This design was run with modified .lib files in place of the original ASAP7 PDK's. Gate delays, capacitances and power were changed (see the excerpt below), so these are not the results of the original ASAP7. The PDK's .lef, .gds and wire RC files are unchanged.

## src/rtl/complex_mult_pipe_pkg.sv

```systemverilog
// Shared types and helpers for the complex-sample datapaths.
package complex_mult_pipe_pkg;

   localparam logic CONJ_EN = 1'b1;
   localparam int   MAX_W   = 64;

   typedef struct packed {
      logic signed [15:0] re;
      logic signed [15:0] im;
   } sample_t_int;

   // Width-agnostic scalar round/shift/saturate for callers whose widths fit in MAX_W.
   function automatic logic signed [MAX_W-1:0] sat_round(
      input  logic signed [MAX_W-1:0] x,
      input  int                      shift,
      input  logic                    rnd,
      input  int                      z_w,
      output logic                    ovf
   );
      logic signed [MAX_W-1:0] t;
      logic signed [MAX_W-1:0] hi;
      logic signed [MAX_W-1:0] lo;
      t = x;
      if (rnd && shift > 0) t = t + (MAX_W'(1) << (shift - 1));
      t   = t >>> shift;
      hi  = (MAX_W'(1) << (z_w - 1)) - MAX_W'(1);
      lo  = -hi - MAX_W'(1);
      ovf = 1'b0;
      if (t > hi) begin
         t   = hi;
         ovf = 1'b1;
      end else if (t < lo) begin
         t   = lo;
         ovf = 1'b1;
      end
      return t;
   endfunction

endpackage

```

## src/rtl/complex_mult_pipe_round_sat.sv

```systemverilog
// Combinational round, arithmetic right shift and saturate of one signed value.
module complex_mult_pipe_round_sat
   import complex_mult_pipe_pkg::*;
#(
   parameter int IN_W  = 33,
   parameter int Z_W   = 16,
   parameter int SHIFT = 15,
   parameter int ROUND = 1
) (
   input  logic signed [IN_W-1:0] din,
   output logic signed [Z_W-1:0]  dout,
   output logic                   ovf
);

   // One guard bit so the rounding add can never wrap.
   localparam int T_W = IN_W + 1;
   localparam logic DO_RND = (ROUND != 0) && (SHIFT > 0);
   localparam logic signed [T_W-1:0] RND_ADD =
      DO_RND ? (T_W'(1) << ((SHIFT > 0) ? SHIFT - 1 : 0)) : '0;

   logic signed [T_W-1:0] ext;
   logic signed [T_W-1:0] t;

   always_comb begin
      ext = T_W'(din);
      t   = (ext + RND_ADD) >>> SHIFT;
   end

   generate
      if (Z_W < T_W) begin : g_sat
         localparam logic signed [T_W-1:0] ZMAX = (T_W'(1) <<< (Z_W - 1)) - T_W'(1);
         localparam logic signed [T_W-1:0] ZMIN = -ZMAX - T_W'(1);
         always_comb begin
            ovf  = 1'b0;
            dout = t[Z_W-1:0];
            if (t > ZMAX) begin
               dout = ZMAX[Z_W-1:0];
               ovf  = 1'b1;
            end else if (t < ZMIN) begin
               dout = ZMIN[Z_W-1:0];
               ovf  = 1'b1;
            end
         end
      end else begin : g_wide
         always_comb begin
            dout = Z_W'(t);
            ovf  = 1'b0;
         end
      end
   endgenerate

endmodule

```

## src/rtl/complex_mult_pipe.sv

```systemverilog
// Flow-controlled complex multiplier z = a*b or a*conj(b), scaled, rounded and saturated.
module complex_mult_pipe
   import complex_mult_pipe_pkg::*;
#(
   parameter int A_W      = 16,
   parameter int B_W      = 16,
   parameter int Z_W      = 16,
   parameter int SHIFT    = 15,
   parameter int ROUND    = 1,
   parameter int PIPE_NUM = 4
) (
   input  logic                  clk,
   input  logic                  rst_n,
   input  logic                  s_valid,
   output logic                  s_ready,
   input  logic signed [A_W-1:0] s_a_re,
   input  logic signed [A_W-1:0] s_a_im,
   input  logic signed [B_W-1:0] s_b_re,
   input  logic signed [B_W-1:0] s_b_im,
   input  logic                  s_conj,
   input  logic                  s_last,
   output logic                  m_valid,
   input  logic                  m_ready,
   output logic signed [Z_W-1:0] m_z_re,
   output logic signed [Z_W-1:0] m_z_im,
   output logic                  m_last,
   output logic                  m_ovf
);

   localparam int M_W = A_W + B_W;
   localparam int P   = M_W + 1;
   localparam int D   = PIPE_NUM - 2;

   logic [PIPE_NUM-1:0] v;
   logic [PIPE_NUM-1:0] ld;

   logic signed [M_W-1:0] p_rr, p_ii, p_ri, p_ir;
   logic                  c0, l0;
   logic signed [P-1:0]   sum_re, sum_im;
   logic signed [P-1:0]   fin_re, fin_im;
   logic                  fin_last;
   logic signed [Z_W-1:0] rs_re, rs_im;
   logic                  ovf_re, ovf_im;

   // A stage may load when empty or when its content moves on; this ripples back from m_ready.
   always_comb begin
      logic go;
      go = m_ready;
      for (int i = PIPE_NUM - 1; i >= 0; i--) begin
         go    = !v[i] || go;
         ld[i] = go;
      end
   end

   assign s_ready = ld[0];
   assign m_valid = v[PIPE_NUM-1];

   always_ff @(posedge clk or negedge rst_n) begin
      if (!rst_n) begin
         v <= '0;
      end else begin
         if (ld[0]) v[0] <= s_valid;
         for (int i = 1; i < PIPE_NUM; i++) begin
            if (ld[i]) v[i] <= v[i-1];
         end
      end
   end

   always_ff @(posedge clk or negedge rst_n) begin
      if (!rst_n) begin
         p_rr <= '0;
         p_ii <= '0;
         p_ri <= '0;
         p_ir <= '0;
         c0   <= 1'b0;
         l0   <= 1'b0;
      end else if (ld[0] && s_valid) begin
         p_rr <= M_W'(s_a_re) * M_W'(s_b_re);
         p_ii <= M_W'(s_a_im) * M_W'(s_b_im);
         p_ri <= M_W'(s_a_re) * M_W'(s_b_im);
         p_ir <= M_W'(s_a_im) * M_W'(s_b_re);
         c0   <= s_conj;
         l0   <= s_last;
      end
   end

   always_comb begin
      if (c0 == CONJ_EN) begin
         sum_re = P'(p_rr) + P'(p_ii);
         sum_im = P'(p_ir) - P'(p_ri);
      end else begin
         sum_re = P'(p_rr) - P'(p_ii);
         sum_im = P'(p_ri) + P'(p_ir);
      end
   end

   // With only two stages the sums feed the output stage directly.
   generate
      if (D == 0) begin : g_nodly
         assign fin_re   = sum_re;
         assign fin_im   = sum_im;
         assign fin_last = l0;
      end else begin : g_dly
         logic signed [P-1:0] dre [D];
         logic signed [P-1:0] dim [D];
         logic [D-1:0]        dlast;

         always_ff @(posedge clk or negedge rst_n) begin
            if (!rst_n) begin
               for (int k = 0; k < D; k++) begin
                  dre[k] <= '0;
                  dim[k] <= '0;
               end
               dlast <= '0;
            end else begin
               if (ld[1] && v[0]) begin
                  dre[0]   <= sum_re;
                  dim[0]   <= sum_im;
                  dlast[0] <= l0;
               end
               for (int k = 1; k < D; k++) begin
                  if (ld[k+1] && v[k]) begin
                     dre[k]   <= dre[k-1];
                     dim[k]   <= dim[k-1];
                     dlast[k] <= dlast[k-1];
                  end
               end
            end
         end

         assign fin_re   = dre[D-1];
         assign fin_im   = dim[D-1];
         assign fin_last = dlast[D-1];
      end
   endgenerate

   complex_mult_pipe_round_sat #(
      .IN_W (P),
      .Z_W  (Z_W),
      .SHIFT(SHIFT),
      .ROUND(ROUND)
   ) u_rs_re (
      .din (fin_re),
      .dout(rs_re),
      .ovf (ovf_re)
   );

   complex_mult_pipe_round_sat #(
      .IN_W (P),
      .Z_W  (Z_W),
      .SHIFT(SHIFT),
      .ROUND(ROUND)
   ) u_rs_im (
      .din (fin_im),
      .dout(rs_im),
      .ovf (ovf_im)
   );

   always_ff @(posedge clk or negedge rst_n) begin
      if (!rst_n) begin
         m_z_re <= '0;
         m_z_im <= '0;
         m_last <= 1'b0;
         m_ovf  <= 1'b0;
      end else if (ld[PIPE_NUM-1] && v[PIPE_NUM-2]) begin
         m_z_re <= rs_re;
         m_z_im <= rs_im;
         m_last <= fin_last;
         m_ovf  <= ovf_re | ovf_im;
      end
   end

endmodule

```

## config.mk

```make
export PLATFORM = asap7
export DESIGN_NAME = complex_mult_pipe
export DESIGN_NICKNAME = d
export VERILOG_FILES = /design/src/rtl/complex_mult_pipe_pkg.sv /design/src/rtl/complex_mult_pipe_round_sat.sv /design/src/rtl/complex_mult_pipe.sv
export SDC_FILE = /design/constraint.sdc
export NUM_CORES = 2
export LEC_CHECK = 0
export BUFFER_PORTS_ARGS = -buffer_cell BUFx2_ASAP7_75t_R
export CAP_MARGIN = 20
export CORE_MARGIN = 1
export CORE_UTILIZATION = 47
export CORNER = TC
export CTS_CLUSTER_DIAMETER = 10
export DETAILED_ROUTE_END_ITERATION = 8
export GPL_ROUTABILITY_DRIVEN = 0
export GPL_TIMING_DRIVEN = 1
export HOLD_SLACK_MARGIN = 6.0
export PLACE_DENSITY = 0.75
export SLEW_MARGIN = 10
export SYNTH_ARGS = -nofsm -noshare
export SYNTH_HDL_FRONTEND = slang
export SYNTH_SLANG_ARGS = --single-unit
export TC_NLDM_LIB_FILES = /design/modified/asap7sc7p5t_AO_RVT_TT_nldm_211120.lib /design/modified/asap7sc7p5t_INVBUF_RVT_TT_nldm_220122.lib /design/modified/asap7sc7p5t_OA_RVT_TT_nldm_211120.lib /design/modified/asap7sc7p5t_SIMPLE_RVT_TT_nldm_211120.lib /design/modified/asap7sc7p5t_SEQ_RVT_TT_nldm_220123.lib
export TNS_END_PERCENT = 1
```

## constraint.sdc

```tcl
# times in ps, capacitances in fF
create_clock -name clk -period 1280 [get_ports clk]
set_clock_uncertainty 20 [all_clocks]
set_input_delay 256 -clock clk [delete_from_list [all_inputs] [get_ports clk]]
set_output_delay 256 -clock clk [all_outputs]
set_load 5 [all_outputs]
```

## asap7_excerpts/config.mk

```make
# Some lines of asap7/config.mk
# The design's config.mk overrides what is set with ?=.
export DONT_USE_CELLS          = *x1p*_ASAP7* *xp*_ASAP7*
export DONT_USE_CELLS          += SDF* ICG*
export MIN_ROUTING_LAYER       ?= M2
export MIN_CLK_ROUTING_LAYER   ?= M4
export MAX_ROUTING_LAYER       ?= M7
```

## asap7_excerpts/tech.lef

```lef
# Some lines of asap7/lef/asap7_tech_1x_201209.lef
LAYER M2
  TYPE ROUTING ;
  DIRECTION HORIZONTAL ;
  WIDTH 0.018 ;
  PITCH 0.045 0.036 ;
END M2
LAYER M3
  TYPE ROUTING ;
  DIRECTION VERTICAL ;
  PITCH 0.036 ;
  WIDTH 0.018 ;
END M3
LAYER M4
  TYPE ROUTING ;
  DIRECTION HORIZONTAL ;
  PITCH 0.048 ;
  WIDTH 0.024 ;
END M4
LAYER M5
  TYPE ROUTING ;
  DIRECTION VERTICAL ;
  PITCH 0.048 ;
  WIDTH 0.024 ;
END M5
LAYER M6
  TYPE ROUTING ;
  DIRECTION HORIZONTAL ;
  PITCH 0.064 ;
  WIDTH 0.032 ;
END M6
LAYER M7
  TYPE ROUTING ;
  DIRECTION VERTICAL ;
  PITCH 0.064 ;
  WIDTH 0.032 ;
  TYPE ROUTING ;
  DIRECTION VERTICAL ;
END M7
# Some lines of asap7/lef/asap7sc7p5t_28_R_1x_220121a.lef
SITE asap7sc7p5t
  CLASS CORE ;
  SIZE 0.054 BY 0.270 ;
END asap7sc7p5t
```

## asap7_excerpts/setRC.tcl

```tcl
# Some lines of asap7/setRC.tcl
# Resistance in kohm and capacitance in fF, per um of wire. Final timing uses extracted values instead.
set_layer_rc -layer M2 -resistance 4.62311E-02 -capacitance 1.84542E-01
set_layer_rc -layer M3 -resistance 3.63251E-02 -capacitance 1.53955E-01
set_layer_rc -layer M4 -resistance 2.03083E-02 -capacitance 1.89434E-01
set_layer_rc -layer M5 -resistance 1.93005E-02 -capacitance 1.71593E-01
set_layer_rc -layer M6 -resistance 1.18619E-02 -capacitance 1.76146E-01
set_layer_rc -layer M7 -resistance 1.25311E-02 -capacitance 1.47030E-01
set_wire_rc -signal -resistance 3.23151E-02 -capacitance 1.73323E-01
set_wire_rc -clock -resistance 5.13971E-02 -capacitance 1.44549E-01
```

## asap7_excerpts/modified/cells.lib

```liberty
/* modified .lib: these are not the original PDK's values */
/* Excerpt of the modified library that the flow read. Cells: for some kinds of gate, the type with
   the most instances after synthesis. It also covers part of the worst setup path after synthesis.
   Some of that path's arcs have their delay table, with only the index points near the path's slews
   and loads. Where several tables fit an arc's edges, the slowest sets its delay; tables that set
   no delay on this path are left out. The other tables are samples, cut to their first index
   points. All files have the units and conditions of the first. Other cells, attributes and tables
   are omitted. */
/* /design/modified/asap7sc7p5t_AO_RVT_TT_nldm_211120.lib (modified) */
library (asap7sc7p5t_AO_RVT_TT_nldm_211120) {
  delay_model : table_lookup;
  capacitive_load_unit (1,ff);
  leakage_power_unit : "1pW";
  time_unit : "1ps";
  voltage_unit : "1V";
  nom_voltage : 0.7;
  lu_table_template (delay_template_7x7_x1) {
    variable_1 : input_net_transition;
    variable_2 : total_output_net_capacitance;
  }
  cell (AO21x1_ASAP7_75t_R) {
    area : 0.08748;
    leakage_power () {
      value : 146.813;
    }
    pin (Y) {
      direction : output;
      function : "(A1 * A2) + (B)";
      timing () {
        related_pin : "A1";
        timing_sense : positive_unate;
        timing_type : combinational;
        cell_rise (delay_template_7x7_x1) {
          index_1 ("5, 10");
          index_2 ("0.72, 1.44");
          values ( \
            "9.76053, 11.6763", \
            "10.4091, 12.3239" \
          );
        }
      }
    }
    pin (A1) {
      direction : input;
      capacitance : 0.505983;
    }
    pin (A2) {
      direction : input;
      capacitance : 0.518718;
    }
    pin (B) {
      direction : input;
      capacitance : 0.519371;
    }
  }
}
/* /design/modified/asap7sc7p5t_INVBUF_RVT_TT_nldm_220122.lib (modified) */
library (asap7sc7p5t_INVBUF_RVT_TT_nldm_211120) {
  lu_table_template (delay_template_7x7_x1) {
    variable_1 : input_net_transition;
    variable_2 : total_output_net_capacitance;
  }
  cell (BUFx2_ASAP7_75t_R) {
    area : 0.0729;
    leakage_power () {
      value : 154.161;
    }
    pin (Y) {
      direction : output;
      function : "A";
      timing () {
        related_pin : "A";
        timing_sense : positive_unate;
        timing_type : combinational;
        cell_rise (delay_template_7x7_x1) {
          index_1 ("5, 10, 20, 40");
          index_2 ("1.44, 2.88, 5.76, 11.52");
          values ( \
            "17.8247, 21.3145, 27.6032, 39.6426", \
            "19.6957, 23.1122, 29.5161, 41.4839", \
            "23.096, 26.5356, 32.7965, 44.7615", \
            "28.7343, 32.2816, 38.6078, 50.624" \
          );
        }
      }
    }
    pin (A) {
      direction : input;
      capacitance : 0.443452;
    }
  }
  cell (INVx1_ASAP7_75t_R) {
    area : 0.04374;
    leakage_power () {
      value : 53.2052;
    }
    pin (Y) {
      direction : output;
      function : "!A";
      timing () {
        related_pin : "A";
        timing_sense : negative_unate;
        timing_type : combinational;
        cell_rise (delay_template_7x7_x1) {
          index_1 ("10, 20, 40, 80");
          index_2 ("1.44, 2.88, 5.76");
          values ( \
            "7.89881, 11.7728, 19.5418", \
            "10.3826, 14.3919, 22.0711", \
            "14.075, 19.2005, 27.1741", \
            "19.1238, 26.3437, 36.9373" \
          );
        }
      }
    }
    pin (A) {
      direction : input;
      capacitance : 0.570334;
    }
  }
}
/* /design/modified/asap7sc7p5t_OA_RVT_TT_nldm_211120.lib (modified) */
library (asap7sc7p5t_OA_RVT_TT_nldm_211120) {
  lu_table_template (delay_template_7x7_x1) {
    variable_1 : input_net_transition;
    variable_2 : total_output_net_capacitance;
  }
  cell (OA21x2_ASAP7_75t_R) {
    area : 0.10206;
    leakage_power () {
      value : 186.713;
    }
    pin (Y) {
      direction : output;
      function : "(A1 * B) + (A2 * B)";
      timing () {
        related_pin : "A2";
        timing_sense : positive_unate;
        timing_type : combinational;
        cell_rise (delay_template_7x7_x1) {
          index_1 ("5, 10, 20");
          index_2 ("1.44, 2.88, 5.76");
          values ( \
            "16.1861, 19.0874, 24.1141", \
            "17.3475, 20.2498, 25.2742", \
            "19.8144, 22.7432, 27.7627" \
          );
        }
      }
    }
    pin (A1) {
      direction : input;
      capacitance : 0.465935;
    }
    pin (A2) {
      direction : input;
      capacitance : 0.491308;
    }
    pin (B) {
      direction : input;
      capacitance : 0.481029;
    }
  }
}
/* /design/modified/asap7sc7p5t_SIMPLE_RVT_TT_nldm_211120.lib (modified) */
library (asap7sc7p5t_SIMPLE_RVT_TT_nldm_211120) {
  lu_table_template (delay_template_7x7_x1) {
    variable_1 : input_net_transition;
    variable_2 : total_output_net_capacitance;
  }
  power_lut_template (power_template_7x7_x1) {
    variable_1 : input_transition_time;
    variable_2 : total_output_net_capacitance;
  }
  cell (AND2x2_ASAP7_75t_R) {
    area : 0.08748;
    leakage_power () {
      value : 119.829;
    }
    pin (Y) {
      direction : output;
      function : "(A * B)";
      timing () {
        related_pin : "A";
        timing_sense : positive_unate;
        timing_type : combinational;
        cell_rise (delay_template_7x7_x1) {
          index_1 ("20, 40");
          index_2 ("1.44, 2.88");
          values ( \
            "22.7123, 26.2414", \
            "26.4684, 30.0565" \
          );
        }
      }
      internal_power () {
        related_pin : "B";
        rise_power (power_template_7x7_x1) {
          index_1 ("5, 10");
          index_2 ("1.44, 2.88, 5.76");
          values ( \
            "0.0998053, 0.104324, 0.10895", \
            "0.0978775, 0.102346, 0.107079" \
          );
        }
      }
    }
    pin (A) {
      direction : input;
      capacitance : 0.570325;
    }
    pin (B) {
      direction : input;
      capacitance : 0.62106;
    }
  }
  cell (FAx1_ASAP7_75t_R) {
    area : 0.20412;
    leakage_power () {
      value : 201.58;
    }
    pin (CON) {
      direction : output;
      function : "(!A * !B) + (!A * !CI) + (!B * !CI)";
      internal_power () {
        related_pin : "CI";
        when : "(!A * B)";
        rise_power (power_template_7x7_x1) {
          index_1 ("5, 10");
          index_2 ("0.72, 1.44");
          values ( \
            "0.151674, 0.152263", \
            "0.150602, 0.15112" \
          );
        }
      }
    }
    pin (SN) {
      direction : output;
      function : "(A * B * !CI) + (A * !B * CI) + (!A * B * CI) + (!A * !B * !CI)";
      timing () {
        related_pin : "CI";
        timing_sense : non_unate;
        timing_type : combinational;
        cell_fall (delay_template_7x7_x1) {
          index_1 ("10, 20, 40");
          index_2 ("0.72, 1.44, 2.88");
          values ( \
            "25.4747, 34.718, 52.9323", \
            "27.4159, 36.6476, 55.1069", \
            "31.6943, 40.8403, 59.2761" \
          );
        }
      }
    }
    pin (A) {
      direction : input;
      capacitance : 1.58946;
    }
    pin (B) {
      direction : input;
      capacitance : 1.73714;
    }
    pin (CI) {
      direction : input;
      capacitance : 1.30018;
    }
  }
  cell (NAND2x1_ASAP7_75t_R) {
    area : 0.08748;
    leakage_power () {
      value : 113.132;
    }
    pin (Y) {
      direction : output;
      function : "(!A) + (!B)";
      timing () {
        related_pin : "A";
        timing_sense : negative_unate;
        timing_type : combinational;
        cell_rise (delay_template_7x7_x1) {
          index_1 ("5, 10");
          index_2 ("0.72, 1.44, 2.88");
          values ( \
            "6.53757, 8.40502, 12.0474", \
            "7.61827, 9.54702, 13.1772" \
          );
        }
      }
    }
    pin (A) {
      direction : input;
      capacitance : 0.81195;
    }
    pin (B) {
      direction : input;
      capacitance : 0.812071;
    }
  }
  cell (NOR2x1_ASAP7_75t_R) {
    area : 0.08748;
    leakage_power () {
      value : 91.0897;
    }
    pin (Y) {
      direction : output;
      function : "(!A * !B)";
      timing () {
        related_pin : "A";
        timing_sense : negative_unate;
        timing_type : combinational;
        cell_rise (delay_template_7x7_x1) {
          index_1 ("5, 10, 20");
          index_2 ("0.72, 1.44");
          values ( \
            "10.3507, 13.4797", \
            "12.0276, 15.1813", \
            "14.69, 18.1993" \
          );
        }
      }
    }
    pin (A) {
      direction : input;
      capacitance : 1.21165;
    }
    pin (B) {
      direction : input;
      capacitance : 1.23079;
    }
  }
  cell (OR2x2_ASAP7_75t_R) {
    area : 0.08748;
    leakage_power () {
      value : 190.736;
    }
    pin (Y) {
      direction : output;
      function : "(A) + (B)";
    }
    pin (A) {
      direction : input;
      capacitance : 0.516851;
    }
    pin (B) {
      direction : input;
      capacitance : 0.531179;
    }
  }
  cell (OR3x1_ASAP7_75t_R) {
    area : 0.08748;
    pin (Y) {
      direction : output;
      function : "(A) + (B) + (C)";
      timing () {
        related_pin : "B";
        timing_sense : positive_unate;
        timing_type : combinational;
        cell_fall (delay_template_7x7_x1) {
          index_1 ("5, 10");
          index_2 ("0.72, 1.44, 2.88");
          values ( \
            "18.9268, 21.4101, 25.4934", \
            "19.7137, 22.1878, 26.2849" \
          );
        }
      }
    }
    pin (A) {
      direction : input;
      capacitance : 0.603339;
    }
    pin (B) {
      direction : input;
      capacitance : 0.564123;
    }
    pin (C) {
      direction : input;
      capacitance : 0.564415;
    }
  }
  cell (TIEHIx1_ASAP7_75t_R) {
    area : 0.04374;
    leakage_power () {
      value : 1.10481;
    }
    pin (H) {
      direction : output;
      function : "1";
    }
  }
  cell (XNOR2x2_ASAP7_75t_R) {
    area : 0.16038;
    leakage_power () {
      value : 212.883;
    }
    pin (Y) {
      direction : output;
      function : "(A * B) + (!A * !B)";
    }
    pin (A) {
      direction : input;
      capacitance : 1.15746;
    }
    pin (B) {
      direction : input;
      capacitance : 1.11901;
    }
  }
  cell (XOR2x2_ASAP7_75t_R) {
    area : 0.16038;
    pin (Y) {
      direction : output;
      function : "(A * !B) + (!A * B)";
      timing () {
        related_pin : "A";
        timing_sense : negative_unate;
        timing_type : combinational;
        when : "B";
        cell_rise (delay_template_7x7_x1) {
          index_1 ("10, 20, 40");
          index_2 ("1.44, 2.88");
          values ( \
            "25.0106, 27.8262", \
            "27.42, 30.2056", \
            "31.2543, 34.0677" \
          );
        }
      }
    }
    pin (A) {
      direction : input;
      capacitance : 1.0958;
    }
    pin (B) {
      direction : input;
      capacitance : 1.15672;
    }
  }
}
/* /design/modified/asap7sc7p5t_SEQ_RVT_TT_nldm_220123.lib (modified) */
library (asap7sc7p5t_SEQ_RVT_TT_nldm_220123) {
  lu_table_template (delay_template_7x7) {
    variable_1 : input_net_transition;
    variable_2 : total_output_net_capacitance;
  }
  power_lut_template (passive_power_template_7x1) {
    variable_1 : input_transition_time;
  }
  cell (DFFASRHQNx1_ASAP7_75t_R) {
    area : 0.37908;
    leakage_power () {
      value : 415.519;
    }
    pin (QN) {
      direction : output;
      function : "IQN";
      timing () {
        related_pin : "CLK";
        timing_sense : non_unate;
        timing_type : rising_edge;
        cell_rise (delay_template_7x7) {
          index_1 ("5, 10, 20");
          index_2 ("0.72, 1.44");
          values ( \
            "38.9774, 42.9192", \
            "40.2881, 44.2287", \
            "42.8382, 46.7919" \
          );
        }
      }
    }
    pin (CLK) {
      direction : input;
      capacitance : 0.402722;
      internal_power () {
        when : "(!D * !RESETN * !SETN * !QN)";
        rise_power (passive_power_template_7x1) {
          index_1 ("5, 10");
          values ( \
            "0.176229, 0.174311" \
          );
        }
      }
    }
    pin (D) {
      direction : input;
      capacitance : 0.488661;
    }
    pin (RESETN) {
      direction : input;
      capacitance : 0.643617;
    }
    pin (SETN) {
      direction : input;
      capacitance : 0.939122;
    }
    ff (IQN,IQNN) {
      clear : "!SETN";
      clocked_on : "CLK";
      next_state : "!D";
      preset : "!RESETN";
    }
  }
}
```

The following results are with the modified .lib, not the original.
; The excerpt's cells in the synthesized netlist
[synth_cells_by_type]
columns = cell, count, area_um2
row1 = INVx1, 1621, 70.903
row2 = AND2x2, 1069, 93.516
row3 = FAx1, 920, 187.790
row4 = XNOR2x2, 488, 78.265
row5 = BUFx2, 405, 29.524
row6 = NAND2x1, 268, 23.445
row7 = OA21x2, 248, 25.311
row8 = DFFASRHQNx1, 246, 93.254
row9 = XOR2x2, 222, 35.604
row10 = AO21x1, 215, 18.808
row11 = NOR2x1, 203, 17.758
row12 = OR2x2, 131, 11.460
row13 = OR3x1, 114, 9.973
row14 = TIEHIx1, 1, 0.044
row15 = types not in the excerpt (36), 937, 113.301
row16 = total, 7088, 808.957

; Cell delays on the worst setup path before layout
; No wires, ideal clock.
[synth_path_start]
path_kind = input -> register
input_arrival_ps = 256.0
[synth_path_arcs]
columns = cell, arc, edges, input_slew_ps, fanout, output_load_fF, cell_delay_ps, t_out_ps
row1 = BUFx2, A -> Y, rise -> rise, 0.0, 8, 4.54, 23.1, 279.1
row2 = BUFx2, A -> Y, rise -> rise, 24.7, 10, 6.59, 35.9, 315.0
row3 = BUFx2, A -> Y, rise -> rise, 34.0, 10, 6.24, 37.8, 352.8
row4 = BUFx2, A -> Y, rise -> rise, 32.6, 10, 5.75, 36.4, 389.2
row5 = AND2x2, A -> Y, rise -> rise, 30.4, 1, 1.74, 25.4, 414.6
row6 = FAx1, B -> SN, rise -> fall, 13.4, 1, 0.57, 24.3, 438.9
row7 = INVx1, A -> Y, fall -> rise, 15.5, 1, 1.74, 10.1, 449.0
row8 = FAx1, B -> SN, rise -> fall, 13.0, 7, 3.85, 65.7, 514.7
row9 = INVx1, A -> Y, fall -> rise, 53.4, 6, 3.45, 23.3, 538.0
row10 = AND3x1, A -> Y, rise -> rise, 28.5, 2, 2.46, 35.8, 573.8
row11 = FAx1, CI -> SN, rise -> fall, 27.1, 2, 2.31, 49.2, 623.1
row12 = XOR2x2, A -> Y, fall -> rise, 35.9, 1, 1.59, 30.8, 653.8
row13 = [6 not listed], -, -, -, -, -, -, -
row14 = AND5x1, C -> Y, fall -> fall, 5.7, 1, 0.56, 20.5, 810.3
row15 = OR3x1, B -> Y, fall -> fall, 8.1, 2, 1.99, 23.5, 833.8
row16 = MAJx2, C -> Y, fall -> fall, 14.1, 1, 0.83, 19.0, 852.8
row17 = MAJx2, C -> Y, fall -> fall, 7.2, 2, 1.62, 18.9, 871.8
row18 = OA21x2, A1 -> Y, fall -> fall, 8.9, 3, 1.92, 20.5, 892.3
row19 = OA211x2, A2 -> Y, fall -> fall, 10.2, 2, 1.62, 26.4, 918.7
row20 = OA21x2, A1 -> Y, fall -> fall, 12.8, 2, 1.49, 20.5, 939.2
row21 = OA21x2, A2 -> Y, fall -> fall, 9.1, 2, 1.49, 19.7, 958.9
row22 = OA21x2, A2 -> Y, fall -> fall, 9.1, 3, 2.50, 21.7, 980.6
row23 = OA21x2, A2 -> Y, fall -> fall, 11.8, 1, 0.99, 19.4, 1000.0
row24 = XNOR2x2, B -> Y, fall -> rise, 7.8, 1, 0.49, 19.9, 1019.9
row25 = OA21x2, A2 -> Y, rise -> rise, 6.3, 1, 0.49, 14.6, 1034.5
[synth_path_end]
t_arrival_ps = 1034.5
t_required_ps = 1246.0
path_slack_ps = 211.5

The following results are with the modified .lib, not the original.
==> results.toml <==
[layout]
final_cell_mix = "1620 x INVx1, 1069 x AND2x2, 920 x FAx1"
final_cells = 7498
fillerInstances = 8295
drive_gt1_frac = 0.3758
design_area_um2 = 822.6
multiInputGateArea_um2 = 614.0
area_delta_synth_final_pct = 1.687
diodes = 0
fin_nets = 8090
regArea_um2 = 93.25
final_common_cell = "INVx1"

[yosys]
yosysTopAreaCell = "FAx1"
syn_area_um2 = 809.0
synth_top_flop_cell = "DFFASRHQNx1"
synthTopCellsByArea = "FAx1 23%, AND2x2 12%, DFFASRHQNx1 12%"
yosysSeqAreaShare = 0.1153
ys_async_sr_fraction = 1.000
synth_top_area_share = 0.2321
synthDistinctLibCells = 50
synth_cells = 7088
ys_ff_latch = 246
yosys_warnings = 1
synth_area_per_cell_um2 = 0.1141

[detailed_routing]
first_iter_violations = 1455
drt-total-wl_um = 17320
num_vias = 54638
wire_per_inst_um = 2.310
drc = 0
post_drt_via_cell_ratio = 7.287
first_pass_iters = 6
postRouteAntennaNets = 0

[floorplanning]
dieWidth_um = 43.49
io_pins = 106
initial_core_util = 0.4728
fp.dieH_um = 43.49
dieArea_um2 = 1891
rows = 153
coreArea_um2 = 1711

[clock_network]
cts_buffers = 21
cts_tree = "done"
clk_latency_ps = 95
clk_path_buf_depth = 3
cts-root-buf = "BUFx8"
cts_resized = 0
cts_setup_buffers = 0
cts_num_sinks = 246
cts_max_level = 1
path_clk_slew_ps = 15
postCtsHoldBufs = 0

[outcome]
outcome = "complete, no violations"

[setup_path]
reg2reg_slack_ps = 613
arrival_ps = 1118
critPathRequiredTime_ps = 1337
cp-start-kind = "primary input"
path_class = "primary input to flop"
crit_fanout = 35
crit_start = "s_a_im[2]"
end_kind = "flop"
timing.rr.start = "c0$_DFFE_PN0P_"

[global_routing]
grt_pass1_vias = 52548
grt_util_all_layers = 0.1113
grt_overflow = 0
grt_pass1_wl_um = 27610
grt_max_degree = 99

[timing]
worstMarginPinSlew_ps = 227.0
fmax_mhz = 942.1
fin_tns_setup_ps = 0
hold_viol = 0
holdWs_ps = 19.20
rsz0062_at_grt = "false"
worst_slew_margin_rel = 0.2907
finalCriticalPeriod_ps = 1061
period_share = 0.8292
slew_viol_final = 0
setup_violations = 0

[worst_hold_path]
hp-class = "flop to flop"
min_from = "m_z_re[3]$_DFFE_PN0P_"

[placement]
post-dp-hpwl_um = 14190
place_area_um2 = 812.9
io_buffers = 105
placed_cells = 7460

[flow_run]
maxCapViolCount = 0
-- state kept, by name, summed over array words and instances (netlist names), 4 cells and up --
signal / cells
v: 4
fin_im: 19
p_ii: 32
m_z_re: 16
fin_re: 19
g_dly.dim: 19
p_ir: 32
p_rr: 32
m_z_im: 16
p_ri: 32
g_dly.dre: 19
-- final timing paths --
| kind | cells after the start | endpoint |
|---|---|---|
| min in group asynchronous | 1 | m_z_im[13]$_DFFE_PN0P_ |
| worst max register to register | 17 | g_dly.dre[62]$_DFFE_PN0P_ |
| worst max-delay path | 26 | p_ii[28]$_DFFE_PN0P_ |
| worst min-delay path | 1 | m_z_re[3]$_DFFE_PN0P_ |
| worst min register to register | 1 | m_z_re[3]$_DFFE_PN0P_ |
| max in group asynchronous | 2 | p_ii[0]$_DFFE_PN0P_ |
-- critical path, cell delays in order --
cell and delay, ps:
BUFx2 74, AND2x2 43, FAx1 67, INVx1 30
XNOR2x2 32, AND2x2 22, FAx1 70, INVx1 37
AND2x2 27, FAx1 85, OA31x2 50, OR4x1 26
AO22x1 21, AO31x2 13, AND5x1 21, OR3x1 24
MAJx2 20, MAJx2 19, OA21x2 23, OA211x2 29
OA21x2 22, OA21x2 21, OA21x2 23, OA21x2 20
XNOR2x2 20, OA21x2 15
-- kinds of logic (layout without fill, tap and decap cells) --
group / Yosys count / in the layout / synth area share
simple gates: 2131 / 2131 / 0.2361
buf+inv: 2036 / 1818 / 0.1256
fa+ha+maj: 1105 / 1105 / 0.2621
compound gates: 856 / 856 / 0.1193
xor+xnor: 713 / 713 / 0.1414
flops: 246 / 246 / 0.1153
other cells: 1 / 246 / 0.00005407
-- cell usage after synthesis, types with 13 or more instances --
cell	number
INVx1	1621
MAJx2	185
OA211x2	70
OA21x2	248
OR4x1	43
NAND2x1	268
BUFx2	405
FAx1	920
OR3x1	114
AO32x1	17
DFFASRHQNx1	246
XNOR2x2	488
NOR3x1	15
AO221x1	23
AOI211x1	13
NOR2x1	203
OAI21x1	52
XOR2x2	222
AND2x2	1069
AND3x1	215
AO21x1	215
OR2x2	131
AO211x2	13
AND4x1	33
AOI21x1	138
-- routing by layer --
metal,global-route usage,wire [µm],up-vias
M1,-,-,19078
M2,0.2534,5424,31526
M3,0.2354,8840,3765
M4,0.03974,2716,259
M5,0.01219,314,10
M6,0.001037,24,0
M7,0,0,-
-- through the flow --
step / utilization / worst slack (ps)
after floorplan: - / 211.5
after global placement: 0.4751 / 160.0
after detailed placement: 0.4751 / 141.6
after CTS: 0.4808 / 240.8
after global routing: 0.4808 / 202.4
final: 0.4808 / 218.6
-- area by class of cell --
| type | count | share of cell area |
|---|---|---|
| clock buffer | 25 | 0.008508 |
| clock inverter | 13 | 0.003279 |
| inverter | 1622 | 0.08628 |
| multi-input combinational | 4805 | 0.7465 |
| sequential | 246 | 0.1134 |
| tap | 383 | 0.01358 |
| tie | 246 | 0.01308 |
| timing repair buffer | 158 | 0.01546 |
Power is left out: the tool's default activity adds up to more than one toggle a clock period on the data nets, which glitch-free logic cannot reach.
